## src/rtl/button_event_if.sv

```systemverilog
// Valid/ready channel carrying the index of one granted button event.
// The arbiter drives the master side; the event consumer uses the slave side.
interface button_event_if #(
    parameter int IDX_W = 2
) ();
    logic             event_valid;
    logic             event_ready;
    logic [IDX_W-1:0] event_idx;

    modport master (
        output event_valid,
        output event_idx,
        input  event_ready
    );

    modport slave (
        input  event_valid,
        input  event_idx,
        output event_ready
    );
endinterface

```

## src/rtl/button_event_arbiter.sv

```systemverilog
// Latches per-button edge pulses as pending events and hands them one at a time,
// round-robin, to a single consumer over a valid/ready channel; counts lost events.
module button_event_arbiter #(
    parameter int WIDTH = 4,
    parameter int IDX_W = $clog2(WIDTH),
    parameter int CNT_W = 8
) (
    input  logic             clk,
    input  logic             rst,
    input  logic [WIDTH-1:0] edge_pulse,
    button_event_if.master   ev,
    output logic [WIDTH-1:0] pending,
    output logic [CNT_W-1:0] drop_count,
    input  logic             clear_drops
);

    logic [IDX_W-1:0] ptr;
    logic [IDX_W-1:0] ptr_nxt;
    logic [IDX_W-1:0] sel;
    logic             grant;
    logic [WIDTH-1:0] upper_mask;
    logic [WIDTH-1:0] upper;
    logic [WIDTH-1:0] grant_vec;
    logic [WIDTH-1:0] drop_vec;
    logic [WIDTH-1:0] pending_nxt;
    logic [CNT_W-1:0] drop_nxt;

    function automatic logic [IDX_W-1:0] first_set(input logic [WIDTH-1:0] v);
        logic [IDX_W-1:0] r;
        r = '0;
        for (int i = WIDTH - 1; i >= 0; i--) begin
            if (v[i]) r = IDX_W'(i);
        end
        return r;
    endfunction

    function automatic logic [IDX_W:0] popcount(input logic [WIDTH-1:0] v);
        logic [IDX_W:0] c;
        c = '0;
        for (int i = 0; i < WIDTH; i++) begin
            c = c + (IDX_W + 1)'(v[i]);
        end
        return c;
    endfunction

    // Saturating add: any carry out of the counter width pins the result at all-ones.
    function automatic logic [CNT_W-1:0] sat_add(input logic [CNT_W-1:0] a,
                                                  input logic [IDX_W:0]   n);
        logic [CNT_W:0] s;
        s = {1'b0, a} + (CNT_W + 1)'(n);
        return s[CNT_W] ? {CNT_W{1'b1}} : s[CNT_W-1:0];
    endfunction

    always_comb begin
        for (int i = 0; i < WIDTH; i++) begin
            upper_mask[i] = (IDX_W'(i) >= ptr);
        end
        // Search ptr..WIDTH-1 first, then wrap to the lowest pending bit.
        upper = pending & upper_mask;
        sel   = (|upper) ? first_set(upper) : first_set(pending);
        grant = (|pending) && (!ev.event_valid || ev.event_ready);
        for (int i = 0; i < WIDTH; i++) begin
            grant_vec[i] = grant && (sel == IDX_W'(i));
        end
        // A pulse on a bit granted this same edge re-arms it instead of dropping.
        drop_vec    = edge_pulse & pending & ~grant_vec;
        pending_nxt = edge_pulse | (pending & ~grant_vec);
        drop_nxt    = sat_add(clear_drops ? '0 : drop_count, popcount(drop_vec));
        ptr_nxt     = (sel == IDX_W'(WIDTH - 1)) ? '0 : sel + IDX_W'(1);
    end

    always_ff @(posedge clk or posedge rst) begin
        if (rst) begin
            pending        <= '0;
            drop_count     <= '0;
            ptr            <= '0;
            ev.event_valid <= 1'b0;
            ev.event_idx   <= '0;
        end else begin
            pending    <= pending_nxt;
            drop_count <= drop_nxt;
            if (grant) begin
                ptr            <= ptr_nxt;
                ev.event_valid <= 1'b1;
                ev.event_idx   <= sel;
            end else if (ev.event_valid && ev.event_ready) begin
                ev.event_valid <= 1'b0;
            end
        end
    end

endmodule

```

## src/flat_wrapper.sv

```systemverilog
// flat-port wrapper written by rule: the top's interface ports become plain ports
module button_event_arbiter_flat 
#(
    parameter int WIDTH = 4,
    parameter int IDX_W = $clog2(WIDTH),
    parameter int CNT_W = 8
)
  (clk, rst, edge_pulse, pending, drop_count, clear_drops, ev_event_valid, ev_event_idx, ev_event_ready);
  button_event_if #(.IDX_W(IDX_W)) ev_i ();
  input  logic clk;
  input  logic rst;
  input  logic [WIDTH-1:0] edge_pulse;
  output logic [WIDTH-1:0] pending;
  output logic [CNT_W-1:0] drop_count;
  input  logic clear_drops;
  output wire logic [$bits(ev_i.event_valid)-1:0] ev_event_valid;
  output wire logic [$bits(ev_i.event_idx)-1:0] ev_event_idx;
  input wire logic [$bits(ev_i.event_ready)-1:0] ev_event_ready;
  assign ev_event_valid = ev_i.event_valid;
  assign ev_event_idx = ev_i.event_idx;
  assign ev_i.event_ready = ev_event_ready;
  button_event_arbiter #(.WIDTH(WIDTH), .IDX_W(IDX_W), .CNT_W(CNT_W)) u_core (.clk(clk), .rst(rst), .edge_pulse(edge_pulse), .ev(ev_i), .pending(pending), .drop_count(drop_count), .clear_drops(clear_drops));
endmodule
```

## config.mk

```make
export PLATFORM = ihp-sg13g2
export DESIGN_NAME = button_event_arbiter_flat
export DESIGN_NICKNAME = d
export VERILOG_FILES = /design/src/rtl/button_event_if.sv /design/src/rtl/button_event_arbiter.sv /design/src/flat_wrapper.sv
export SDC_FILE = /design/constraint.sdc
export NUM_CORES = 1
export LEC_CHECK = 0
export ABC_CLOCK_PERIOD_IN_PS = 3060
export BUFFER_PORTS_ARGS = -buffer_cell sg13g2_buf_2
export CORE_AREA = 24 24 87 90
export DETAILED_ROUTE_END_ITERATION = 16
export DIE_AREA = 0 0 111 114
export PLACE_DENSITY_LB_ADDON = 0.25
export RECOVER_POWER = 50
export SLEW_MARGIN = 25
export SYNTH_ARGS = -nofsm -noshare
export SYNTH_HDL_FRONTEND = slang
export SYNTH_SLANG_ARGS = --single-unit
```

## constraint.sdc

```tcl
create_clock -name clk -period 3.06 [get_ports clk]
set_input_delay 0.765 -clock clk [delete_from_list [all_inputs] [get_ports clk]]
set_output_delay 0.765 -clock clk [all_outputs]
set_load 0.05 [all_outputs]
```

======== Yosys cells after proc, flatten, opt, wreduce, memory -nomap -nowiden ========
Cells that the tools add are included.
word-level totals
  register bits after elaboration ......... 17
  bits of input ports ..................... 8
  word-level logic and storage cells ...... 48
operators by class
  $add $sub $neg .......................... 5
  $lt $le $gt $ge ......................... 3
  equality and inequality tests ........... 3
  multiplexer cells ....................... 14
  bitwise operators ....................... 6
  reductions and logical operators ........ 12
operators with widths
  cell                 number
  $mux 2               10
  $and 4x4->4          4
  $mux 8               2
  $add 8x3->9          1
  $reduce_or 4->1      2
  $add 3x1->3          2
  $logic_and 1x1->1    6
  $eq 2x2->1 const B   2
  $ge 1x2->1 const A   2
  $not 4->4            1
  $or 4x4->4           1
  $add 1x1->2          1
  $add 2x1->2 const B  1
  $eq 2x1->1 const B   1
  $ge 2x2->1 const A   1
  $logic_not 2->1      1
  $mux 1               2
  $reduce_bool 2->1    1
  $logic_not 1->1      1
  $logic_or 1x1->1     1

======== Depth between registers and ports, before layout ========
Gate-level depths: netlist (run 1).
  word-level depth ........................ 16
  depth in mapped cells ................... 12
  gate-level depth less buffers ........... 9

======== Worst setup path before layout (run 1) ========
No wires, ideal clock.
  kind .................................... input to register
  from .................................... input ev_event_ready
  to ...................................... register u_core.drop_count[4]
  arrival time ............................ 1.985 ns
  required time ........................... 2.932 ns
  setup slack ............................. 0.947 ns
  stages on the path ...................... 11
  path through ............................ nor2b_1 > or2_1 > buf_8 > nor4_2 > nor3_2 > a221oi_1 > nor4_2 > and3_1 > buf_8 > nand4_1 > o21ai_1
on the way
  longest elaborated chain between the ends .. 10
  elaborated cells on any way between the ends .. 13
  those cells by class .................... 4 x add/sub; 1 x mux; 2 x bitwise; 6 x reduce/logical
ends and longest elaborated chain
  what                    RTL line                    text
  from (decl)             flat_wrapper.sv:18          input wire logic [$bits(ev_i.event_ready)-1:0] ev_event_ready;
  $logic_or 1x1->1 *      button_event_arbiter.sv:61  grant = (|pending) && (!ev.event_valid || ev.event_ready);
  $logic_and 1x1->1 *     button_event_arbiter.sv:61
  $logic_and 1x1->1       button_event_arbiter.sv:63  grant_vec[i] = grant && (sel == IDX_W'(i));
  $not 4->4 *             button_event_arbiter.sv:66  drop_vec = edge_pulse & pending & ~grant_vec;
  $and 4x4->4 *           button_event_arbiter.sv:66
  $add 1x1->2             button_event_arbiter.sv:41  c = c + (IDX_W + 1)'(v[i]);
  $add 3x1->3             button_event_arbiter.sv:41
  $add 3x1->3 *           button_event_arbiter.sv:41
  $add 8x3->9 *           button_event_arbiter.sv:50  s = {1'b0, a} + (CNT_W + 1)'(n);
  $mux 8 *                button_event_arbiter.sv:51  return s[CNT_W] ? {CNT_W{1'b1}} : s[CNT_W-1:0];
  via u_core.drop_nxt[4]  button_event_arbiter.sv:26  logic [CNT_W-1:0] drop_nxt;
  to (signal assigned)    button_event_arbiter.sv:81  drop_count <= drop_nxt;
  to (decl)               button_event_arbiter.sv:13  output logic [CNT_W-1:0] drop_count,
The timed path passes the listed nets; every way through them passes the cells marked *.
A chain may end at the register's enable or synchronous reset.

======== Worst setup path in the final report (run 1) ========
  from .................................... input ev_event_ready
  to ...................................... register u_core.drop_count[5]
The elaborated chain is that of the path after synthesis.

==> flow_summary_export.csv, run 1 <==
group,metric,value,unit
place,numPlacedInstances,159,
die,fp-row-count,16,
die,die-area,0.0127,mm2
place,port_buffers,22,
critical_path,startpoint_type,"input pin",
cts,cts_buffer_depth,2,
die,core-area,0.00380,mm2
finish,fin_nets,174,
synthesis,synth.distinct_cells,26,
sta,worst_pin_slew,327,ps
die,fp.dieH,114,um
cts,cts_made_buffers,5,
detailed_routing,drt_iter0_drc,73,
finish,final_common_cell,"buf_2",
finish,diodes,0,
sta,period_needed,2350,ps
synthesis,syn_avg_cell_area,15.5,um2
place,place_congestion,0.507,
min_path,hold_depth,1,
die,start_util,54.2,%
min_path,min_to,"u_core.ev.event_idx[1]$_DFFE_PP0P_",
detailed_routing,wl,4010,um
cts,cts_tree,"done",
critical_path,rr_worst_depth,11,
global_route,grt_pass1_vias,1078,
detailed_routing,num_vias,1070,
detailed_routing,drc_errors,0,
detailed_routing,avgViaCountPerCell,6.41,
sta,relSlewSlack,87.0,%
cts,root_buffer,"buf_2",
outcome,status,"finished, final reports clean",
synthesis,syn_area,0.00206,mm2
die,dieWidth,111,um
cts,hold_buffers,0,
finish,final_cells,167,
power_and_ir_drop,p_per_area,427,mW/mm2
finish,final_cell_mix,"buf_2 (22), dfrbpq_1 (17), nand2_1 (15), a21oi_1 (13), inv_1 (13)",
critical_path,reg2reg_to,"u_core.drop_count[5]$_DFF_PP0_",
synthesis,synth_seq_cells,17,
sta,finClkSkew,12.9,ps
sta,finalSetupViolations,0,
sta,rsz0062_at_grt,"no",
critical_path,cp_data_required_time,3090,ps
die,io_pins,23,
cts,clk_latency,200,ps
cts,cts_setup_buffers,0,
min_path,hp-class,"reg2reg",
cts,cts.repair.resized,0,
critical_path,r2r_slack,870,ps
sta,finalCritPeriodShare,76.9,%
global_route,gr-total-overflow,0,
synthesis,synthCells,133,
global_route,grt_max_degree,9,
cts,clk_pin_slew,60,ps
critical_path,critPathKind,"in2reg",
synthesis,ys.flop_type,"dfrbpq_1",
die,taps,0,
sta,timing.fmax,425,MHz
synthesis,syn_nets,141,
sta,final-max-slew-violation-count,0,
min_path,min_from,"u_core.ev.event_idx[1]$_DFFE_PP0P_",
critical_path,timing.rr.start,"u_core.pending[2]$_DFF_PP0_",
finish,fill_cells,223,
global_route,grt_pass1_wl,6670,um
finish,syn_to_final_growth,11.3,%
detailed_routing,postRouteAntennaNets,0,
detailed_routing,drt_first_pass_iters,4,
synthesis,ys_warn_count,1,
critical_path,end_kind,"flip-flop",
sta,holdWs,318,ps
synthesis,seq_area_frac_synth,40.4,%
place,dp_hpwl,3210,um
sta,final_hold_viol_count,0,
power_and_ir_drop,vdd_drop_max,3060,uV
global_route,antenna_found_initial,0,
job,drv_cap,0,
critical_path,path_max_fanout,8,
finish,drive_gt1_share,16.8,%
global_route,grt_use_total,4.77,%
cts,clkSinkCount,17,
sta,timing.setup.tns,0,ps
power_and_ir_drop,leakage,102,nW
cts,h-tree-depth,2,
detailed_routing,wl_per_cell,24.0,um
critical_path,worst_ep_arrival_time,2390,ps
sta,drv_fanout,0,
-- stage by stage --
stage	setup slack (ps)	power (W)	util, %	area (um2)
floorplan	947	0.000792	-	2060
global placement	680	0.000894	58.9	2240
detailed placement	519	0.000898	58.9	2240
CTS	731	0.000990	60.5	2300
global route	520	0.00105	60.3	2290
finish	705	0.000979	60.3	2290
-- flip-flops by register name, summed over array words and instances, names as in the netlist --
signal,count
u_core.ev.event_valid,1
u_core.pending,4
u_core.ev.event_idx,2
u_core.drop_count,8
u_core.ptr,2
-- cell usage after synthesis, types with 2 or more instances --
cell / n / area share [%]
nand2_1: 15 / 5.3
o21ai_1: 3 / 1.3
or3_1: 2 / 1.2
a21o_1: 9 / 5.6
nor3_2: 2 / 1.6
nor2_1: 2 / 0.70
a221oi_1: 4 / 2.8
and2_1: 5 / 2.2
nor2b_1: 10 / 4.4
nand4_1: 2 / 1.1
buf_8: 3 / 3.4
a22oi_1: 2 / 1.1
a21oi_1: 13 / 5.7
nor4_1: 3 / 1.6
dfrbpq_1: 17 / 40
xnor2_1: 8 / 5.6
nand3_1: 3 / 1.3
nand2b_1: 5 / 2.2
nor3_1: 4 / 1.8
or2_1: 2 / 0.88
nor4_2: 3 / 3.2
inv_1: 10 / 2.6
and3_1: 3 / 1.9
-- cells by family after synthesis --
| logic type | Yosys count | synth area share [%] |
|---|---|---|
| buf+inv | 13 | 6.08 |
| compound gates | 32 | 17.2 |
| simple gates | 62 | 30.0 |
| flops | 17 | 40.4 |
| xor+xnor | 9 | 6.34 |
-- where the power goes --
part | total, W | switching [W] | internal [W]
Sequential | 0.000418 | 0.0000332 | 0.000385
Clock | 0.0000893 | 0.0000538 | 0.0000354
Combinational | 0.000471 | 0.000295 | 0.000176
-- final cells by class --
| type | count | area, um2 | share of cell area [%] |
|---|---|---|---|
| flip-flops and latches | 17 | 833 | 36.3 |
| multi-input cells | 103 | 1100 | 48.1 |
| repair buffers | 29 | 241 | 10.5 |
| inverters | 10 | 54.4 | 2.38 |
| clock inverters | 3 | 16.3 | 0.713 |
| clock buffers | 5 | 45.4 | 1.98 |
-- per-layer routing --
metal	routed length, um	track usage [%]
Metal2	2040	12.5
Metal3	1840	7.30
Metal4	136	0
Metal5	0	0
-- critical path, stage by stage --
cell and delay, ps:
buf_2 60, nor2b_1 70, or2_1 100, buf_1 190
nor4_2 140, nor3_2 170, a221oi_1 130, nor4_2 200
and3_1 250, nand3_1 130, a221oi_1 200
-- how the worst max path moves through the flow --
stage / endpoint / start
detailed placement: u_core.drop_count[4]$_DFF_PP0_ / ev_event_ready
floorplan: u_core.drop_count[4]$_DFF_PP0_ / ev_event_ready
global route: u_core.drop_count[2]$_DFF_PP0_ / ev_event_ready
CTS: u_core.drop_count[2]$_DFF_PP0_ / ev_event_ready
finish: u_core.drop_count[5]$_DFF_PP0_ / ev_event_ready
global placement: u_core.drop_count[0]$_DFF_PP0_ / ev_event_ready
(Power assumes the default switching activity.)
==> run 2: changes to the inputs <==
Settings changed: ABC_CLOCK_PERIOD_IN_PS 3060 to 2300.
Clock period 3.06 ns to 2.3 ns, I/O delays scaled along.
==> run 2 against run 1 <==
  * Flip-flop and latch count is the same
  * Register-to-register slack lost 600 ps
  * First-iteration DRC count grew 32%
  * Via count shrank 3.3%
  * Combinational power grew 31%
  * Critical path depth shrank 2
  * Setup slack lost 440 ps
  * Clock skew shrank 1.7 ps
  * Non-clock buffer count is the same
  * Clock-buffer cell count is the same
  * Final cell count is the same
==> flow_summary_export.csv, run 2 (synthesis results as in run 1) <==
group,metric,value,unit
place,port_buffers,22,
critical_path,startpoint_type,"input pin",
sta,period_needed,2040,ps
die,start_util,54.2,%
global_route,gr-total-overflow,0,
die,fp.dieH,114,um
die,io_pins,23,
cts,cts_setup_buffers,0,
global_route,grt_pass1_vias,1039,
finish,top_regs,"u_core.drop_count x8, u_core.pending x4",
die,die-area,0.0127,mm2
global_route,grt_util_metal3,7.62,%
critical_path,critPathKind,"in2reg",
detailed_routing,postRouteAntennaNets,0,
critical_path,path_max_fanout,8,
finish,fin_util,60.3,%
finish,diodes,0,
cts,cts.repair.resized,0,
sta,finClkSkew,11.2,ps
finish,drive_gt1_share,16.8,%
sta,timing.setup.tns,0,ps
global_route,grt_use_total,4.58,%
die,fp-row-count,16,
power_and_ir_drop,p_per_area,569,mW/mm2
global_route,grt_pass1_wl,6410,um
sta,timing.fmax,491,MHz
finish,syn_to_final_growth,11.3,%
sta,rsz0062_at_grt,"no",
power_and_ir_drop,leakage,104,nW
detailed_routing,drt-metal2-wl,1930,um
cts,cts_tree,"done",
cts,root_buffer,"buf_2",
detailed_routing,dr_wl_metal3,1830,um
cts,clkSinkCount,17,
finish,largest_reg_flops,8,
die,taps,0,
detailed_routing,wl_per_cell,23.1,um
detailed_routing,drt_first_pass_iters,4,
cts,clk_pin_slew,50,ps
power_and_ir_drop,vdd_drop_max,4180,uV
detailed_routing,drt_iter0_drc,96,
cts,cts_buffer_depth,2,
critical_path,critical_path.slowest_cell,"nand4_1",
critical_path,cp_data_required_time,2360,ps
cts,h-tree-depth,2,
place,dpl-instance-area,0.00224,mm2
global_route,top_usage_layer,"Metal2",
detailed_routing,avgViaCountPerCell,6.20,
global_route,grt_max_degree,9,
sta,final-max-slew-violation-count,0,
die,dieWidth,111,um
global_route,globalRoutemetal4Util,0,%
critical_path,end_kind,"flip-flop",
critical_path,critPathBufInv,1,
global_route,antenna_found_initial,0,
global_route,grtUsagemetal2,11.1,%
critical_path,crit_chain,"buf_2 -> nor2b_1 -> nand3_1 -> a21oi_2 -> a221oi_1 -> nor4_2 -> and3_1 -> nand4_1 -> nand2_1",
die,core-area,0.00380,mm2
finish,post-route-cell-area,0.00229,mm2
critical_path,max_stage_delay,270,ps
sta,drv_fanout,0,
sta,worst_pin_slew,300,ps
sta,relSlewSlack,88.0,%
sta,finalCritPeriodShare,88.6,%
cts,hold_buffers,0,
detailed_routing,wl_metal4,97,um
outcome,status,"finished, final reports clean",
place,dp_hpwl,3120,um
detailed_routing,wl,3860,um
sta,final_hold_viol_count,0,
cts,cts_made_buffers,5,
detailed_routing,num_vias,1035,
finish,fin_nets,174,
min_path,hp-class,"reg2reg",
finish,final_cell_mix,"buf_2 (22), dfrbpq_1 (17), nand2_1 (15), a21oi_1 (13), inv_1 (13)",
critical_path,path_delay_family,"simple AND/OR/NAND/NOR gates",
sta,finalSetupViolations,0,
finish,fill_cells,216,
place,place_congestion,0.507,
critical_path,worst_ep_arrival_time,2100,ps
finish,final_common_cell,"buf_2",
detailed_routing,drc_errors,0,
job,drv_cap,0,
cts,clk_latency,190,ps
finish,regMostFlops,"u_core.drop_count",
[run 2: worst paths after layout]
check                      slack (ps)                                 end                                from  cells after the start
max in group asynchronous        1380  u_core.ev.event_idx[0]$_DFFE_PP0P_                                 rst                      3
setup reg to reg                  270      u_core.drop_count[2]$_DFF_PP0_           u_core.ptr[1]$_DFFE_PP0P_                     10
hold reg to reg                   310  u_core.ev.event_idx[1]$_DFFE_PP0P_  u_core.ev.event_idx[1]$_DFFE_PP0P_                      1
hold / removal                    310  u_core.ev.event_idx[1]$_DFFE_PP0P_  u_core.ev.event_idx[1]$_DFFE_PP0P_                      1
min in group asynchronous         610  u_core.ev.event_idx[1]$_DFFE_PP0P_                                 rst                      2
setup / recovery                  260      u_core.drop_count[2]$_DFF_PP0_                         clear_drops                      9
[run 2: metal layers]
layer / up-vias / share of wire, %
Metal5: - / 0
Metal4: 0 / 2.5
Metal3: 24 / 47
Metal2: 459 / 50
Metal1: 552 / -
[run 2: power breakdown]
part | internal (W) | switching, W
combinational | 0.000235 | 0.000381
sequential | 0.000513 | 0.0000574
clock | 0.0000472 | 0.0000708
[run 2: cell type report]
class | instances | area, um2 | share of cell area [%]
Multi-Input combinational cell | 103 | 1100 | 48.1
Timing Repair Buffer | 29 | 241 | 10.5
Clock buffer | 5 | 45.4 | 1.98
Clock inverter | 3 | 16.3 | 0.713
Sequential cell | 17 | 833 | 36.3
Inverter | 10 | 54.4 | 2.38
[run 2: worst register-to-register path, delay by kind of cell (launching register included)]
kind	cells	stage delay (ps)
and+or+nand+nor	7	1120
DFF	1	200
buffers and inverters	1	140
AOI/OAI and AO/OA	2	430
[run 2: per-stage QoR]
stage | total power (W) | hold WS, ps | setup WS [ps] | instances
2_1_floorplan | 0.00105 | 319 | 377 | 133
3_3_place_gp | 0.00119 | 301 | 159 | 159
3_5_place_dp | 0.00119 | 304 | 92.6 | 159
4_1_cts | 0.00131 | 319 | 269 | 167
5_1_grt | 0.00140 | 332 | 9.29 | 167
6_report | 0.00130 | 315 | 262 | 167
==> run 3: changes to the inputs <==
Settings changed: ABC_CLOCK_PERIOD_IN_PS 2300 to 2560.
Clock period 2.3 ns to 2.56 ns, I/O delays scaled along.
==> run 3 against run 2 <==
  * Core utilization down 0.48 points
  * Critical path depth up 1
  * Flip-flop and latch count unchanged
  * Highest routed layer unchanged
  * Clock-buffer cell count unchanged
  * Critical path type unchanged
  * Final cell count unchanged
==> flow_summary_export.csv, run 3 (synthesis results as in run 1) <==
group,metric,value,unit
outcome,status,"finished, final reports clean",
critical_path,crit_cells,10,
critical_path,critPathBufInv,1,
min_path,hold_depth,1,
critical_path,cp_data_required_time,2610,ps
die,dieWidth,111,um
finish,post-route-cell-area,0.00227,mm2
cts,clk_latency,190,ps
die,io_pins,23,
place,dpl-instance-area,0.00224,mm2
cts,clk_pin_slew,50,ps
power_and_ir_drop,leakage,105,nW
sta,finClkSkew,11.8,ps
sta,final-max-slew-violation-count,0,
finish,diodes,0,
finish,drive_gt1_share,15.6,%
global_route,grt_pass1_wl,6470,um
finish,final_cell_mix,"buf_2 (22), dfrbpq_1 (17), nand2_1 (15), a21oi_1 (13), inv_1 (13)",
detailed_routing,drc_errors,0,
detailed_routing,avgViaCountPerCell,6.24,
critical_path,worst_ep_arrival_time,2270,ps
sta,finalSetupViolations,0,
detailed_routing,wl,3930,um
sta,period_needed,2220,ps
min_path,hp-class,"reg2reg",
sta,rsz0062_at_grt,"no",
sta,timing.setup.tns,0,ps
cts,cts_tree,"done",
power_and_ir_drop,p_per_area,514,mW/mm2
sta,worst_pin_slew,387,ps
critical_path,rr_worst_depth,10,
cts,cts_made_buffers,5,
critical_path,path_delay_family,"simple AND/OR/NAND/NOR gates",
place,place_congestion,0.515,
critical_path,startpoint_type,"input pin",
sta,drv_fanout,0,
cts,root_buffer,"buf_2",
cts,cts_buffer_depth,2,
cts,cts_setup_buffers,0,
finish,largest_reg_flops,8,
global_route,grt_max_degree,9,
detailed_routing,postRouteAntennaNets,0,
finish,fin_nets,174,
critical_path,path_max_fanout,7,
die,die-area,0.0127,mm2
finish,final_common_cell,"buf_2",
critical_path,end_kind,"flip-flop",
sta,timing.fmax,451,MHz
global_route,gr-total-overflow,0,
finish,syn_to_final_growth,10.4,%
sta,finalCritPeriodShare,86.7,%
critical_path,crit_top_cell,"nor3_1",
critical_path,r2r_slack,400,ps
place,port_buffers,22,
critical_path,crit_chain,"buf_2 -> nor2b_1 -> or2_1 -> nor3_1 -> a21oi_1 -> nor4_1 -> nor4_2 -> and3_1 -> and4_1 -> nor3_1",
place,dp_hpwl,3150,um
finish,regMostFlops,"u_core.drop_count",
detailed_routing,drt_first_pass_iters,4,
detailed_routing,wl_per_cell,23.5,um
die,core-area,0.00380,mm2
cts,cts.repair.resized,0,
global_route,antenna_found_initial,0,
detailed_routing,drt_iter0_drc,112,
critical_path,max_stage_delay,360,ps
critical_path,critical_path.slowest_cell,"nor3_1",
die,taps,0,
finish,top_regs,"u_core.drop_count x8, u_core.pending x4",
detailed_routing,num_vias,1042,
global_route,grt_pass1_vias,1053,
critical_path,critPathKind,"in2reg",
sta,relSlewSlack,84.6,%
cts,clkSinkCount,17,
job,drv_cap,0,
power_and_ir_drop,vdd_drop_max,3780,uV
cts,hold_buffers,0,
die,start_util,54.2,%
sta,final_hold_viol_count,0,
cts,h-tree-depth,2,
die,fp-row-count,16,
die,fp.dieH,114,um
global_route,grt_use_total,4.67,%
## run 3: routing by layer
layer / share of wire [%] / global-route usage, % / wire length, um
Metal5: 0 / 0 / 0
Metal4: 3.1 / 0 / 120
Metal3: 47 / 7.53 / 1850
Metal2: 50 / 11.7 / 1960
## run 3: final timing paths
path / startpoint / end
setup / recovery: ev_event_ready / u_core.drop_count[6]$_DFF_PP0_
hold / removal: u_core.ev.event_idx[1]$_DFFE_PP0P_ / u_core.ev.event_idx[1]$_DFFE_PP0P_
setup reg to reg: u_core.pending[2]$_DFF_PP0_ / u_core.drop_count[6]$_DFF_PP0_
hold reg to reg: u_core.ev.event_idx[1]$_DFFE_PP0P_ / u_core.ev.event_idx[1]$_DFFE_PP0P_
max in group asynchronous: rst / u_core.ev.event_idx[0]$_DFFE_PP0P_
min in group asynchronous: rst / u_core.ev.event_idx[1]$_DFFE_PP0P_
## run 3: per-stage QoR
stage,instances,total power (W),hold slack (ps),utilization [%],setup slack (ps)
after CTS,167,0.00119,321,60.5,475
final,167,0.00117,315,59.8,341
after floorplan,133,0.000947,319,-,572
after detailed placement,159,0.00108,306,58.9,271
after global routing,167,0.00125,333,59.8,199
after global placement,159,0.00106,302,58.9,352
## run 3: final cells by class
class | instances | area, um2
sequential | 17 | 833
clock buffer | 5 | 45.4
timing repair buffer | 29 | 241
clock inverter | 3 | 16.3
multi-input combinational | 103 | 1080
inverter | 10 | 54.4
fill | 214 | 1530
## run 3: report_power, final
group	internal, W	switching [W]	total (W)
sequential	0.000461	0.0000400	0.000501
clock	0.0000423	0.0000605	0.000103
combinational	0.000209	0.000356	0.000565
